<file path="src/rtl/load_store_unit.sv">
// load_store_unit: memory-access stage sitting directly after the ALU.
// Handles one instruction at a time. Loads and stores run one req/ack bus
// transaction and hold oReady low until the ack arrives. Non-memory results
// retire one registered cycle after acceptance. Illegal accesses (and, when
// LSU_MISALIGN_TRAP_EN is defined, misaligned ones) raise a one-cycle
// exception pulse instead of touching the bus.
//
// Build option:
//   LSU_MISALIGN_TRAP_EN  - defined: misaligned half/word accesses trap with
//                           cause 01. Undefined: the low address bits below
//                           the access size are cleared and the access proceeds.
module load_store_unit #(
    parameter int XLEN = 32
) (
    input  logic            iClk,
    input  logic            iRst,
    input  logic            iValid,
    output logic            oReady,
    input  logic            iIsLoad,
    input  logic            iIsStore,
    input  logic [2:0]      iFunct3,
    input  logic [XLEN-1:0] iAddr,
    input  logic [XLEN-1:0] iStoreData,
    input  logic [XLEN-1:0] iAluResult,
    input  logic [4:0]      iRd,
    input  logic            iRegWr,
    output logic            oMemReq,
    output logic            oMemWe,
    output logic [XLEN-1:0] oMemAddr,
    output logic [XLEN-1:0] oMemWdata,
    output logic [3:0]      oMemBe,
    input  logic            iMemAck,
    input  logic [XLEN-1:0] iMemRdata,
    output logic            oWbValid,
    output logic [4:0]      oWbRd,
    output logic [XLEN-1:0] oWbData,
    output logic            oWbRegWr,
    output logic            oExcValid,
    output logic [1:0]      oExcCause,
    output logic [XLEN-1:0] oExcAddr
);

    localparam logic [0:0] IDLE = 1'b0;
    localparam logic [0:0] WAIT = 1'b1;

    localparam logic [1:0] CAUSE_MISALIGN = 2'b01;
    localparam logic [1:0] CAUSE_ILLEGAL  = 2'b10;

    // Pick the addressed lane out of the read word and extend it per funct3.
    function automatic logic [31:0] load_extract(
        input logic [2:0]  f3,
        input logic [1:0]  lane,
        input logic [31:0] word
    );
        logic [31:0] shifted;
        logic [7:0]  byte_v;
        logic [15:0] half_v;
        shifted = word >> {lane, 3'b000};
        byte_v  = shifted[7:0];
        half_v  = lane[1] ? word[31:16] : word[15:0];
        case (f3)
            3'b000:  load_extract = {{24{byte_v[7]}}, byte_v};
            3'b001:  load_extract = {{16{half_v[15]}}, half_v};
            3'b100:  load_extract = {24'h000000, byte_v};
            3'b101:  load_extract = {16'h0000, half_v};
            default: load_extract = word;
        endcase
    endfunction

    logic [0:0]      state_r;
    logic            mem_req_r;
    logic            mem_we_r;
    logic [XLEN-1:0] mem_addr_r;
    logic [XLEN-1:0] mem_wdata_r;
    logic [3:0]      mem_be_r;
    logic [4:0]      pend_rd_r;
    logic            pend_regwr_r;
    logic            pend_load_r;
    logic [2:0]      pend_f3_r;
    logic [1:0]      pend_lane_r;
    logic            wb_valid_r;
    logic [4:0]      wb_rd_r;
    logic [XLEN-1:0] wb_data_r;
    logic            wb_regwr_r;
    logic            exc_valid_r;
    logic [1:0]      exc_cause_r;
    logic [XLEN-1:0] exc_addr_r;

    logic            accept_s;
    logic            is_mem_s;
    logic            illegal_s;
    logic            misalign_s;
    logic            misalign_trap_s;
    logic [1:0]      lane_s;
    logic [3:0]      be_s;
    logic [XLEN-1:0] wdata_s;

    assign oReady   = (state_r == IDLE);
    assign accept_s = iValid && oReady;
    assign is_mem_s = iIsLoad || iIsStore;

    // Classify the incoming access: illegal encoding and misalignment.
    always_comb begin
        illegal_s  = 1'b0;
        misalign_s = 1'b0;
        if (iIsLoad && iIsStore) begin
            illegal_s = 1'b1;
        end else if (iIsLoad) begin
            illegal_s = (iFunct3 == 3'b011) || (iFunct3 == 3'b110) ||
                        (iFunct3 == 3'b111);
        end else if (iIsStore) begin
            illegal_s = (iFunct3 >= 3'b011);
        end else begin
            illegal_s = 1'b0;
        end
        case (iFunct3[1:0])
            2'b01:   misalign_s = iAddr[0];
            2'b10:   misalign_s = (iAddr[1:0] != 2'b00);
            default: misalign_s = 1'b0;
        endcase
    end

`ifdef LSU_MISALIGN_TRAP_EN
    assign misalign_trap_s = misalign_s;
`else
    assign misalign_trap_s = 1'b0;
`endif

    // Lane and store formatting; low bits below the access size are cleared
    // so an untrapped misaligned access lands on its natural boundary.
    always_comb begin
        lane_s  = iAddr[1:0];
        be_s    = 4'b1111;
        wdata_s = iStoreData;
        case (iFunct3[1:0])
            2'b00: begin
                lane_s  = iAddr[1:0];
                be_s    = 4'b0001 << iAddr[1:0];
                wdata_s = {4{iStoreData[7:0]}};
            end
            2'b01: begin
                lane_s  = {iAddr[1], 1'b0};
                be_s    = iAddr[1] ? 4'b1100 : 4'b0011;
                wdata_s = {2{iStoreData[15:0]}};
            end
            default: begin
                lane_s  = 2'b00;
                be_s    = 4'b1111;
                wdata_s = iStoreData;
            end
        endcase
        if (iIsLoad) begin
            be_s    = 4'b1111;
            wdata_s = {XLEN{1'b0}};
        end else begin
            be_s    = be_s;
            wdata_s = wdata_s;
        end
    end

    // Control FSM, bus request registers and writeback/exception pulses.
    always_ff @(posedge iClk or negedge iRst) begin
        if (!iRst) begin
            state_r      <= IDLE;
            mem_req_r    <= 1'b0;
            mem_we_r     <= 1'b0;
            mem_addr_r   <= {XLEN{1'b0}};
            mem_wdata_r  <= {XLEN{1'b0}};
            mem_be_r     <= 4'b0000;
            pend_rd_r    <= 5'd0;
            pend_regwr_r <= 1'b0;
            pend_load_r  <= 1'b0;
            pend_f3_r    <= 3'b000;
            pend_lane_r  <= 2'b00;
            wb_valid_r   <= 1'b0;
            wb_rd_r      <= 5'd0;
            wb_data_r    <= {XLEN{1'b0}};
            wb_regwr_r   <= 1'b0;
            exc_valid_r  <= 1'b0;
            exc_cause_r  <= 2'b00;
            exc_addr_r   <= {XLEN{1'b0}};
        end else begin
            wb_valid_r  <= 1'b0;
            exc_valid_r <= 1'b0;
            case (state_r)
                IDLE: begin
                    if (accept_s) begin
                        if (!is_mem_s) begin
                            wb_valid_r <= 1'b1;
                            wb_rd_r    <= iRd;
                            wb_data_r  <= iAluResult;
                            wb_regwr_r <= iRegWr && (iRd != 5'd0);
                        end else if (illegal_s) begin
                            exc_valid_r <= 1'b1;
                            exc_cause_r <= CAUSE_ILLEGAL;
                            exc_addr_r  <= iAddr;
                        end else if (misalign_trap_s) begin
                            exc_valid_r <= 1'b1;
                            exc_cause_r <= CAUSE_MISALIGN;
                            exc_addr_r  <= iAddr;
                        end else begin
                            mem_req_r    <= 1'b1;
                            mem_we_r     <= iIsStore;
                            mem_addr_r   <= {iAddr[XLEN-1:2], 2'b00};
                            mem_wdata_r  <= wdata_s;
                            mem_be_r     <= be_s;
                            pend_rd_r    <= iRd;
                            pend_regwr_r <= iIsLoad && iRegWr && (iRd != 5'd0);
                            pend_load_r  <= iIsLoad;
                            pend_f3_r    <= iFunct3;
                            pend_lane_r  <= lane_s;
                            state_r      <= WAIT;
                        end
                    end
                end
                WAIT: begin
                    if (iMemAck) begin
                        mem_req_r  <= 1'b0;
                        wb_valid_r <= 1'b1;
                        wb_rd_r    <= pend_rd_r;
                        wb_data_r  <= pend_load_r ?
                                      load_extract(pend_f3_r, pend_lane_r, iMemRdata) :
                                      {XLEN{1'b0}};
                        wb_regwr_r <= pend_regwr_r;
                        state_r    <= IDLE;
                    end
                end
                default: begin
                    mem_req_r <= 1'b0;
                    state_r   <= IDLE;
                end
            endcase
        end
    end

    assign oMemReq   = mem_req_r;
    assign oMemWe    = mem_we_r;
    assign oMemAddr  = mem_addr_r;
    assign oMemWdata = mem_wdata_r;
    assign oMemBe    = mem_be_r;
    assign oWbValid  = wb_valid_r;
    assign oWbRd     = wb_rd_r;
    assign oWbData   = wb_data_r;
    assign oWbRegWr  = wb_regwr_r;
    assign oExcValid = exc_valid_r;
    assign oExcCause = exc_cause_r;
    assign oExcAddr  = exc_addr_r;

endmodule

</file>
<file path="config.mk">
export PLATFORM = ihp-sg13g2
export DESIGN_NAME = load_store_unit
export DESIGN_NICKNAME = d
export VERILOG_FILES = /design/src/rtl/load_store_unit.sv
export SDC_FILE = /design/constraint.sdc
export NUM_CORES = 1
export LEC_CHECK = 0
export ABC_AREA = 1
export BUFFER_PORTS_ARGS = -buffer_cell sg13g2_buf_4
export CAP_MARGIN = 20
export CORE_MARGIN = 20
export CORE_UTILIZATION = 50
export DETAILED_ROUTE_END_ITERATION = 10
export PLACE_DENSITY_LB_ADDON = 0.3
export SYNTH_ARGS = -nofsm -noshare
export SYNTH_HDL_FRONTEND = slang
export SYNTH_SLANG_ARGS = --single-unit
export TNS_END_PERCENT = 5
</file>
<file path="constraint.sdc">
create_clock -name iClk -period 1.98 [get_ports iClk]
set_input_delay 0.495 -clock iClk [delete_from_list [all_inputs] [get_ports iClk]]
set_output_delay 0.495 -clock iClk [all_outputs]
set_load 0.01 [all_outputs]
</file>
==> results of run 1 <==
registers in the layout (all words and copies together), names as in the netlist:
signal        cells
state_r           1
oMemWe            1
pend_load_r       1
pend_lane_r       2
oMemWdata        32
oWbData          32
pend_f3_r         3
oExcValid         1
pend_rd_r         5
oMemAddr         30
oExcAddr         32
pend_regwr_r      1
oWbValid          1
oExcCause         1
oWbRegWr          1
oWbRd             5
oMemBe            4
oMemReq           1
worst register-to-register path, stage by stage (launching register included):
cell      delay [ns]
dfrbpq_1        0.25
nor2_1          0.11
nand3_1         0.05
nand2_1         0.20
inv_2           0.17
buf_1           0.18
buf_1           0.19
a21oi_1         0.06
a21oi_1         0.10
area by class of cell:
class                   count  share of cell area
multi-input cells         546              0.2440
inverters                 108             0.03204
clock buffers              49             0.07743
repair buffers            394              0.2553
clock inverters             6            0.001681
tie cells                   3            0.001121
flip-flops and latches    154              0.3883
per-layer routing:
| metal | wire length, um | up-vias |
|---|---|---|
| Metal5 | 0 | - |
| Metal2 | 18310 | 3242 |
| Metal3 | 16270 | 177 |
| Metal4 | 1062 | 0 |
| Metal1 | - | 3716 |
report_power, final:
| part | total [uW] | internal (uW) | switching (uW) |
|---|---|---|---|
| registers | 5550 | 5230 | 318 |
| logic | 2280 | 1200 | 1080 |
| clock network | 3440 | 2400 | 1040 |
per-stage QoR:
stage               instances  setup WS [ns]
finish                   1260         0.5370
global route             1260         0.3913
CTS                      1260         0.5420
detailed placement       1205         0.2416
global placement         1205         0.3333
floorplan                 871         0.5473
cell families after synthesis:
group | share of synthesized area
buffers and inverters | 0.1021
other | 0.0005302
multiplexers | 0.02253
AO/OA/AOI/OAI | 0.1619
flip-flops | 0.5511
AND/OR/NAND/NOR | 0.1618
worst max path at each step:
| stage | slack (ns) | start | endpoint | cells past startpoint |
|---|---|---|---|---|
| after floorplan | 0.55 | iIsLoad | oMemWdata[29]$_DFFE_PN0P_ | 14 |
| after global placement | 0.33 | iIsLoad | oExcAddr[25]$_DFFE_PN0P_ | 9 |
| after detailed placement | 0.24 | iIsLoad | oExcAddr[3]$_DFFE_PN0P_ | 9 |
| after CTS | 0.54 | state_r$_DFF_PN0_ | oWbData[28]$_DFFE_PN0P_ | 8 |
| after global routing | 0.39 | state_r$_DFF_PN0_ | oWbData[28]$_DFFE_PN0P_ | 8 |
| final | 0.54 | state_r$_DFF_PN0_ | oWbData[28]$_DFFE_PN0P_ | 8 |
synth_stat cells (2+ instances only):
| cell | instances |
|---|---|
| nand2_1 | 221 |
| dfrbpq_1 | 154 |
| o21ai_1 | 138 |
| inv_1 | 103 |
| a21oi_1 | 72 |
| nand3_1 | 31 |
| nor2_1 | 26 |
| a22oi_1 | 24 |
| buf_1 | 21 |
| mux2_1 | 17 |
| buf_4 | 16 |
| buf_2 | 12 |
| buf_8 | 10 |
| nand2_2 | 6 |
| a21o_1 | 4 |
| inv_2 | 2 |
| inv_8 | 2 |
| nand2b_1 | 2 |
| nor2_2 | 2 |
==> impl_metrics.env, run 1 <==
export IMPL_status="finished, violations left"
export IMPL_violations="max-fanout violations"
export IMPL_holdBufCountCts=0
export IMPL_cp_arrival_ns=1.68
export IMPL_drv_fanout=1
export IMPL_postCtsSetupBuffers=0
export IMPL_antenna_found_initial=0
export IMPL_gp_congestion=0.6130
export IMPL_post_dp_hpwl_um=29280
export IMPL_fin_total_pwr_uw=11270
export IMPL_clk_latency_ns=0.37
export IMPL_final_max_slew_viol_count=0
export IMPL_fin_util=0.7238
export IMPL_via_per_inst=5.663
export IMPL_grt_util_all_layers=0.1119
export IMPL_design_core_area_um2=26840
export IMPL_num_nets_final=1399
export IMPL_timing_max_cap_violations=0
export IMPL_cts_sinks=154
export IMPL_crit_path_cell_trace="nor2_1 -> nand3_1 -> nand2_1 -> inv_2 -> buf_1 -> buf_1 -> a21oi_1 -> a21oi_1"
export IMPL_pin_count=288
export IMPL_hold_start="iMemAck"
export IMPL_row_count=43
export IMPL_layout_commonest_cell="buf_4"
export IMPL_io_buffers=284
export IMPL_yosys_warnings=1
export IMPL_grt_pass1_vias=7322
export IMPL_multi_input_area_um2=4741
export IMPL_worstReg2RegStart="state_r$_DFF_PN0_"
export IMPL_r2r_setup_slack_ns=0.54
export IMPL_nFillCells=1222
export IMPL_wl_um=35640
export IMPL_timing_rr_end="oWbData[28]$_DFFE_PN0P_"
export IMPL_final_setup_skew_ns=0.004863
export IMPL_final_cell_area_um2=19430
export IMPL_synth_distinct_cells=25
export IMPL_fmax_mhz=693.0
export IMPL_critPathTopFamily="buffers and inverters"
export IMPL_start_kind="flip-flop"
export IMPL_fin_tns_setup_ns=0
export IMPL_rsz0062_at_grt="false"
export IMPL_worstMarginPinSlew_ns=0.3788
export IMPL_syn2layout_area_growth_pct=41.91
export IMPL_post_route_min_period_ns=1.443
export IMPL_hold_path_depth=2
export IMPL_grt_overflow=0
export IMPL_use_metal4=0
export IMPL_hold_violations=0
export IMPL_die_y_um=205.5
export IMPL_syn_area_per_cell_um2=15.75
export IMPL_ant_nets=0
export IMPL_ir_drop_uv=17800
export IMPL_clk_pin_slew_worst_paths_ns=0.02
export IMPL_layout_common_cells="buf_4 (288), nand2_1 (221), dfrbpq_1 (154)"
export IMPL_critical_path_max_stage_delay_ns=0.25
export IMPL_cp_slowest_cell="dfrbpq_1"
export IMPL_diodes=0
export IMPL_worstPathRequired_ns=2.22
export IMPL_drt_pre_antenna_iters=5
export IMPL_grt_util_metal3=0.1799
export IMPL_grt_first_pass_wirelength_um=52880
export IMPL_reg2reg_depth=8
export IMPL_holdWs_ns=0.2817
export IMPL_synthFlopType="dfrbpq_1"
export IMPL_drt_first_iter_violations=373
export IMPL_cp_max_fo=8
export IMPL_synthTopCellsByArea="dfrbpq_1 (55%), nand2_1 (12%), o21ai_1 (9.1%), a21oi_1 (4.8%), inv_1 (4.1%)"
export IMPL_synth_cells=869
export IMPL_fin_crit_sh=0.7288
export IMPL_min_path_type="in2reg"
export IMPL_ys_seq_area_frac=0.5511
export IMPL_cp_num_buf_inv=3
export IMPL_drive_gt1_frac=0.2833
export IMPL_cts_max_level=5
export IMPL_cts_resized=0
export IMPL_cp_end_kind="flip-flop"
export IMPL_synth_top_area_share=0.5511
export IMPL_cts_root_buffer="buf_8"
export IMPL_setup_violations=0
export IMPL_final_seq_area_um2=7544
export IMPL_numCtsBuffers=49
export IMPL_holdPathEnd="state_r$_DFF_PN0_"
export IMPL_relSlewSlack=0.8489
export IMPL_cts_tree="done"
export IMPL_num_vias=7135
export IMPL_die_x_um=205.5
export IMPL_cts_buffer_depth=3
export IMPL_synth_area_leader_cell="dfrbpq_1"
export IMPL_wire_per_inst_um=28.29
export IMPL_initial_core_util=0.5101
export IMPL_grt_max_degree=17
export IMPL_drc=0
export IMPL_power_density_nw_per_um2=580.2
export IMPL_taps=0
export IMPL_placed_area_um2=17890
export IMPL_grt_busiest_layer="Metal2"
export IMPL_ys_ff_latch=154
export IMPL_p_leak_uw=0.6370
export IMPL_die_area_um2=42220
export IMPL_crit_type="reg2reg"
export IMPL_syn_area_um2=13690
export IMPL_use_metal2=0.2790
Power figures use the tool's default switching activity.
==> run 2, diff against run 1 <==
- ABC_AREA: 1 -> 0
- clock period: 1.98 -> 1.5 ns (I/O delays scaled with it)
==> run 2 against run 1 <==
  * The run still ends with max-fanout violations unresolved
  * Highest routed layer unchanged
  * Critical endpoint is now oMemWdata[30]$_DFFE_PN0P_
  * Clock skew up 0.0078 ns
  * Hold slack worse by 0.13 ns
  * Sequential share of layout area down 0.21 points
  * Clock-buffer cell count unchanged
  * Combinational power up 38%
  * Sequential cell count unchanged
  * Core utilization about the same
  * Clock power up 33%
==> impl_metrics.env, run 2 <==
export IMPL_cts_buffer_depth=3
export IMPL_via_per_inst=5.936
export IMPL_layout_commonest_cell="buf_4"
export IMPL_wl_um=35260
export IMPL_r2r_setup_slack_ns=0.27
export IMPL_status="finished, violations left"
export IMPL_diodes=0
export IMPL_p_leak_uw=0.6585
export IMPL_clk_pin_slew_worst_paths_ns=0.02
export IMPL_cp_arrival_ns=1.48
export IMPL_ys_seq_area_frac=0.5450
export IMPL_crit_path_cell_trace="inv_2 -> nand2_1 -> a21o_2 -> buf_1 -> buf_1 -> a22oi_1 -> inv_1"
export IMPL_ys_ff_latch=154
export IMPL_drive_gt1_frac=0.3417
export IMPL_nFillCells=1161
export IMPL_design_core_area_um2=26990
export IMPL_holdBufCountCts=0
export IMPL_dpl_cell_count=1054
export IMPL_syn_area_per_cell_um2=19.20
export IMPL_pwr_share_seq=0.486
export IMPL_stdcell_count=1109
export IMPL_wire_per_inst_um=31.80
export IMPL_synthTopCellsByArea="dfrbpq_1 (55%), mux2_1 (10%), a22oi_1 (4.7%), a21oi_1 (3.8%), o21ai_1 (3.5%)"
export IMPL_post_dp_hpwl_um=28660
export IMPL_setup_violations=0
export IMPL_drt_first_iter_violations=287
export IMPL_crit_path_start="state_r$_DFF_PN0_"
export IMPL_crit_end="oMemWdata[30]$_DFFE_PN0P_"
export IMPL_cp_slowest_cell="dfrbpq_1"
export IMPL_critical_path_max_stage_delay_ns=0.22
export IMPL_worstPathRequired_ns=1.75
export IMPL_crit_type="reg2reg"
export IMPL_post_route_min_period_ns=1.227
export IMPL_min_path_type="in2reg"
export IMPL_grt_first_pass_wirelength_um=51310
export IMPL_synth_area_leader_cell="dfrbpq_1"
export IMPL_power_switching_uw=3170
export IMPL_yosys_warnings=1
export IMPL_p_comb_frac=0.210
export IMPL_fmax_mhz=814.7
export IMPL_drt_pre_antenna_iters=5
export IMPL_synth_cells=721
export IMPL_taps=0
export IMPL_rsz0062_at_grt="false"
export IMPL_final_cell_area_um2=19530
export IMPL_row_count=43
export IMPL_synthFlopType="dfrbpq_1"
export IMPL_postCtsSetupBuffers=0
export IMPL_clk_latency_ns=0.37
export IMPL_cts_root_buffer="buf_8"
export IMPL_clkPwrFrac=0.305
export IMPL_cp_end_kind="flip-flop"
export IMPL_final_setup_skew_ns=0.01265
export IMPL_die_y_um=206.4
export IMPL_fin_tns_setup_ns=0
export IMPL_grt_pass1_vias=6854
export IMPL_num_nets_final=1248
export IMPL_start_kind="flip-flop"
export IMPL_syn2layout_area_growth_pct=41.09
export IMPL_timing_rr_end="oMemWdata[30]$_DFFE_PN0P_"
export IMPL_cp_common_cell="buf_1"
export IMPL_fin_util=0.7236
export IMPL_grt_util_all_layers=0.1081
export IMPL_hold_start="iMemAck"
export IMPL_numCtsBuffers=49
export IMPL_grt_overflow=0
export IMPL_pin_count=288
export IMPL_syn_area_um2=13840
export IMPL_synth_commonest_cells="dfrbpq_1 (154), mux2_1 (77), a22oi_1 (60)"
export IMPL_ir_drop_uv=37460
export IMPL_io_buffers=284
export IMPL_timing_max_cap_violations=0
export IMPL_hold_path_depth=2
export IMPL_synth_top_area_share=0.5450
export IMPL_die_area_um2=42600
export IMPL_cp_max_fo=8
export IMPL_wl_metal4_um=779
export IMPL_antenna_found_initial=0
export IMPL_internal_power_uw=11800
export IMPL_violations="max-fanout violations"
export IMPL_cts_resized=0
export IMPL_wl_metal3_um=16160
export IMPL_die_x_um=206.4
export IMPL_grt_max_degree=17
export IMPL_drv_fanout=1
export IMPL_worstMarginPinSlew_ns=0.3234
export IMPL_placed_area_um2=18000
export IMPL_relSlewSlack=0.8710
export IMPL_synth_distinct_cells=36
export IMPL_p_sw_frac=0.2117
export IMPL_cts_max_level=5
export IMPL_fin_crit_sh=0.8183
export IMPL_cts_sinks=154
export IMPL_final_max_slew_viol_count=0
export IMPL_drc=0
export IMPL_ant_nets=0
export IMPL_hold_violations=0
export IMPL_power_density_nw_per_um2=766.7
export IMPL_wl_metal2_um=18320
export IMPL_initial_core_util=0.5128
export IMPL_layout_common_cells="buf_4 (287), dfrbpq_1 (154), buf_1 (81)"
export IMPL_num_vias=6583
export IMPL_cts_tree="done"
export IMPL_worstReg2RegStart="state_r$_DFF_PN0_"
export IMPL_yosysMostFrequentCell="dfrbpq_1"
export IMPL_gp_congestion=0.5909
export IMPL_reg2reg_depth=7
-- run 2: cell types whose count changed after synthesis, sizes merged, moves of 20 or more --
cell,change
a22oi,+36
mux2,+63
nand2,-168
a21o,+21
inv,-60
and2,+20
o21ai,-85
-- run 2: worst max-delay path, delay by kind of cell (launching register included) --
family                 cells  cell delay (ns)
DFF                        1             0.22
AOI/OAI and AO/OA          2             0.34
buffers and inverters      4             0.41
and+or+nand+nor            1             0.13
-- run 2: worst min path at each step --
stage | endpoint | slack [ns]
global placement | pend_regwr_r$_DFFE_PN0P_ | 0.27
floorplan | pend_regwr_r$_DFFE_PN0P_ | 0.26
detailed placement | oWbData[7]$_DFFE_PN0P_ | 0.28
finish | state_r$_DFF_PN0_ | 0.16
CTS | state_r$_DFF_PN0_ | 0.15
global route | state_r$_DFF_PN0_ | 0.13
-- run 2: cell type report --
class	count	area [um^2]	area share
flip-flops and latches	154	7544	0.3863
multi-input cells	457	5084	0.2603
repair buffers	392	5073	0.2597
clock buffers	49	1504	0.07701
inverters	48	272.2	0.01393
clock inverters	6	32.66	0.001672
tie cells	3	21.77	0.001115
-- run 2: per-stage QoR --
stage / hold slack (ns) / power, uW / worst slack [ns]
6_report: 0.1563 / 14980 / 0.2725
3_3_place_gp: 0.2729 / 10370 / 0.09843
2_1_floorplan: 0.2632 / 8608 / 0.2267
5_1_grt: 0.1282 / 15500 / 0.1390
4_1_cts: 0.1460 / 15030 / 0.2578
3_5_place_dp: 0.2835 / 10430 / 0.04331
-- run 2: logic make-up (layout without fill, tap and decap cells) --
group / Yosys count / in the layout / share of synthesized area
DFF: 154 / 154 / 0.5450
AOI/OAI and AO/OA: 197 / 197 / 0.1439
muxes: 81 / 81 / 0.1080
buffers and inverters: 109 / 495 / 0.08730
other: 1 / 3 / 0.0005243
and+or+nand+nor: 179 / 179 / 0.1152
-- run 2: power groups by stage --
stage          clock network [uW]  registers [uW]  logic (uW)
2_1_floorplan                   0            7370        1240
3_3_place_gp                    0            7290        3070
3_5_place_dp                    0            7300        3130
4_1_cts                      4600            7280        3150
5_1_grt                      4780            7360        3370
6_report                     4560            7270        3140
-- run 2: per-layer routing --
layer,up-vias,part of all wire,track usage
Metal4,0,0.022,0.0001055
Metal3,127,0.46,0.1751
Metal1,3417,-,-
Metal2,3039,0.52,0.2673
Metal5,-,0,0
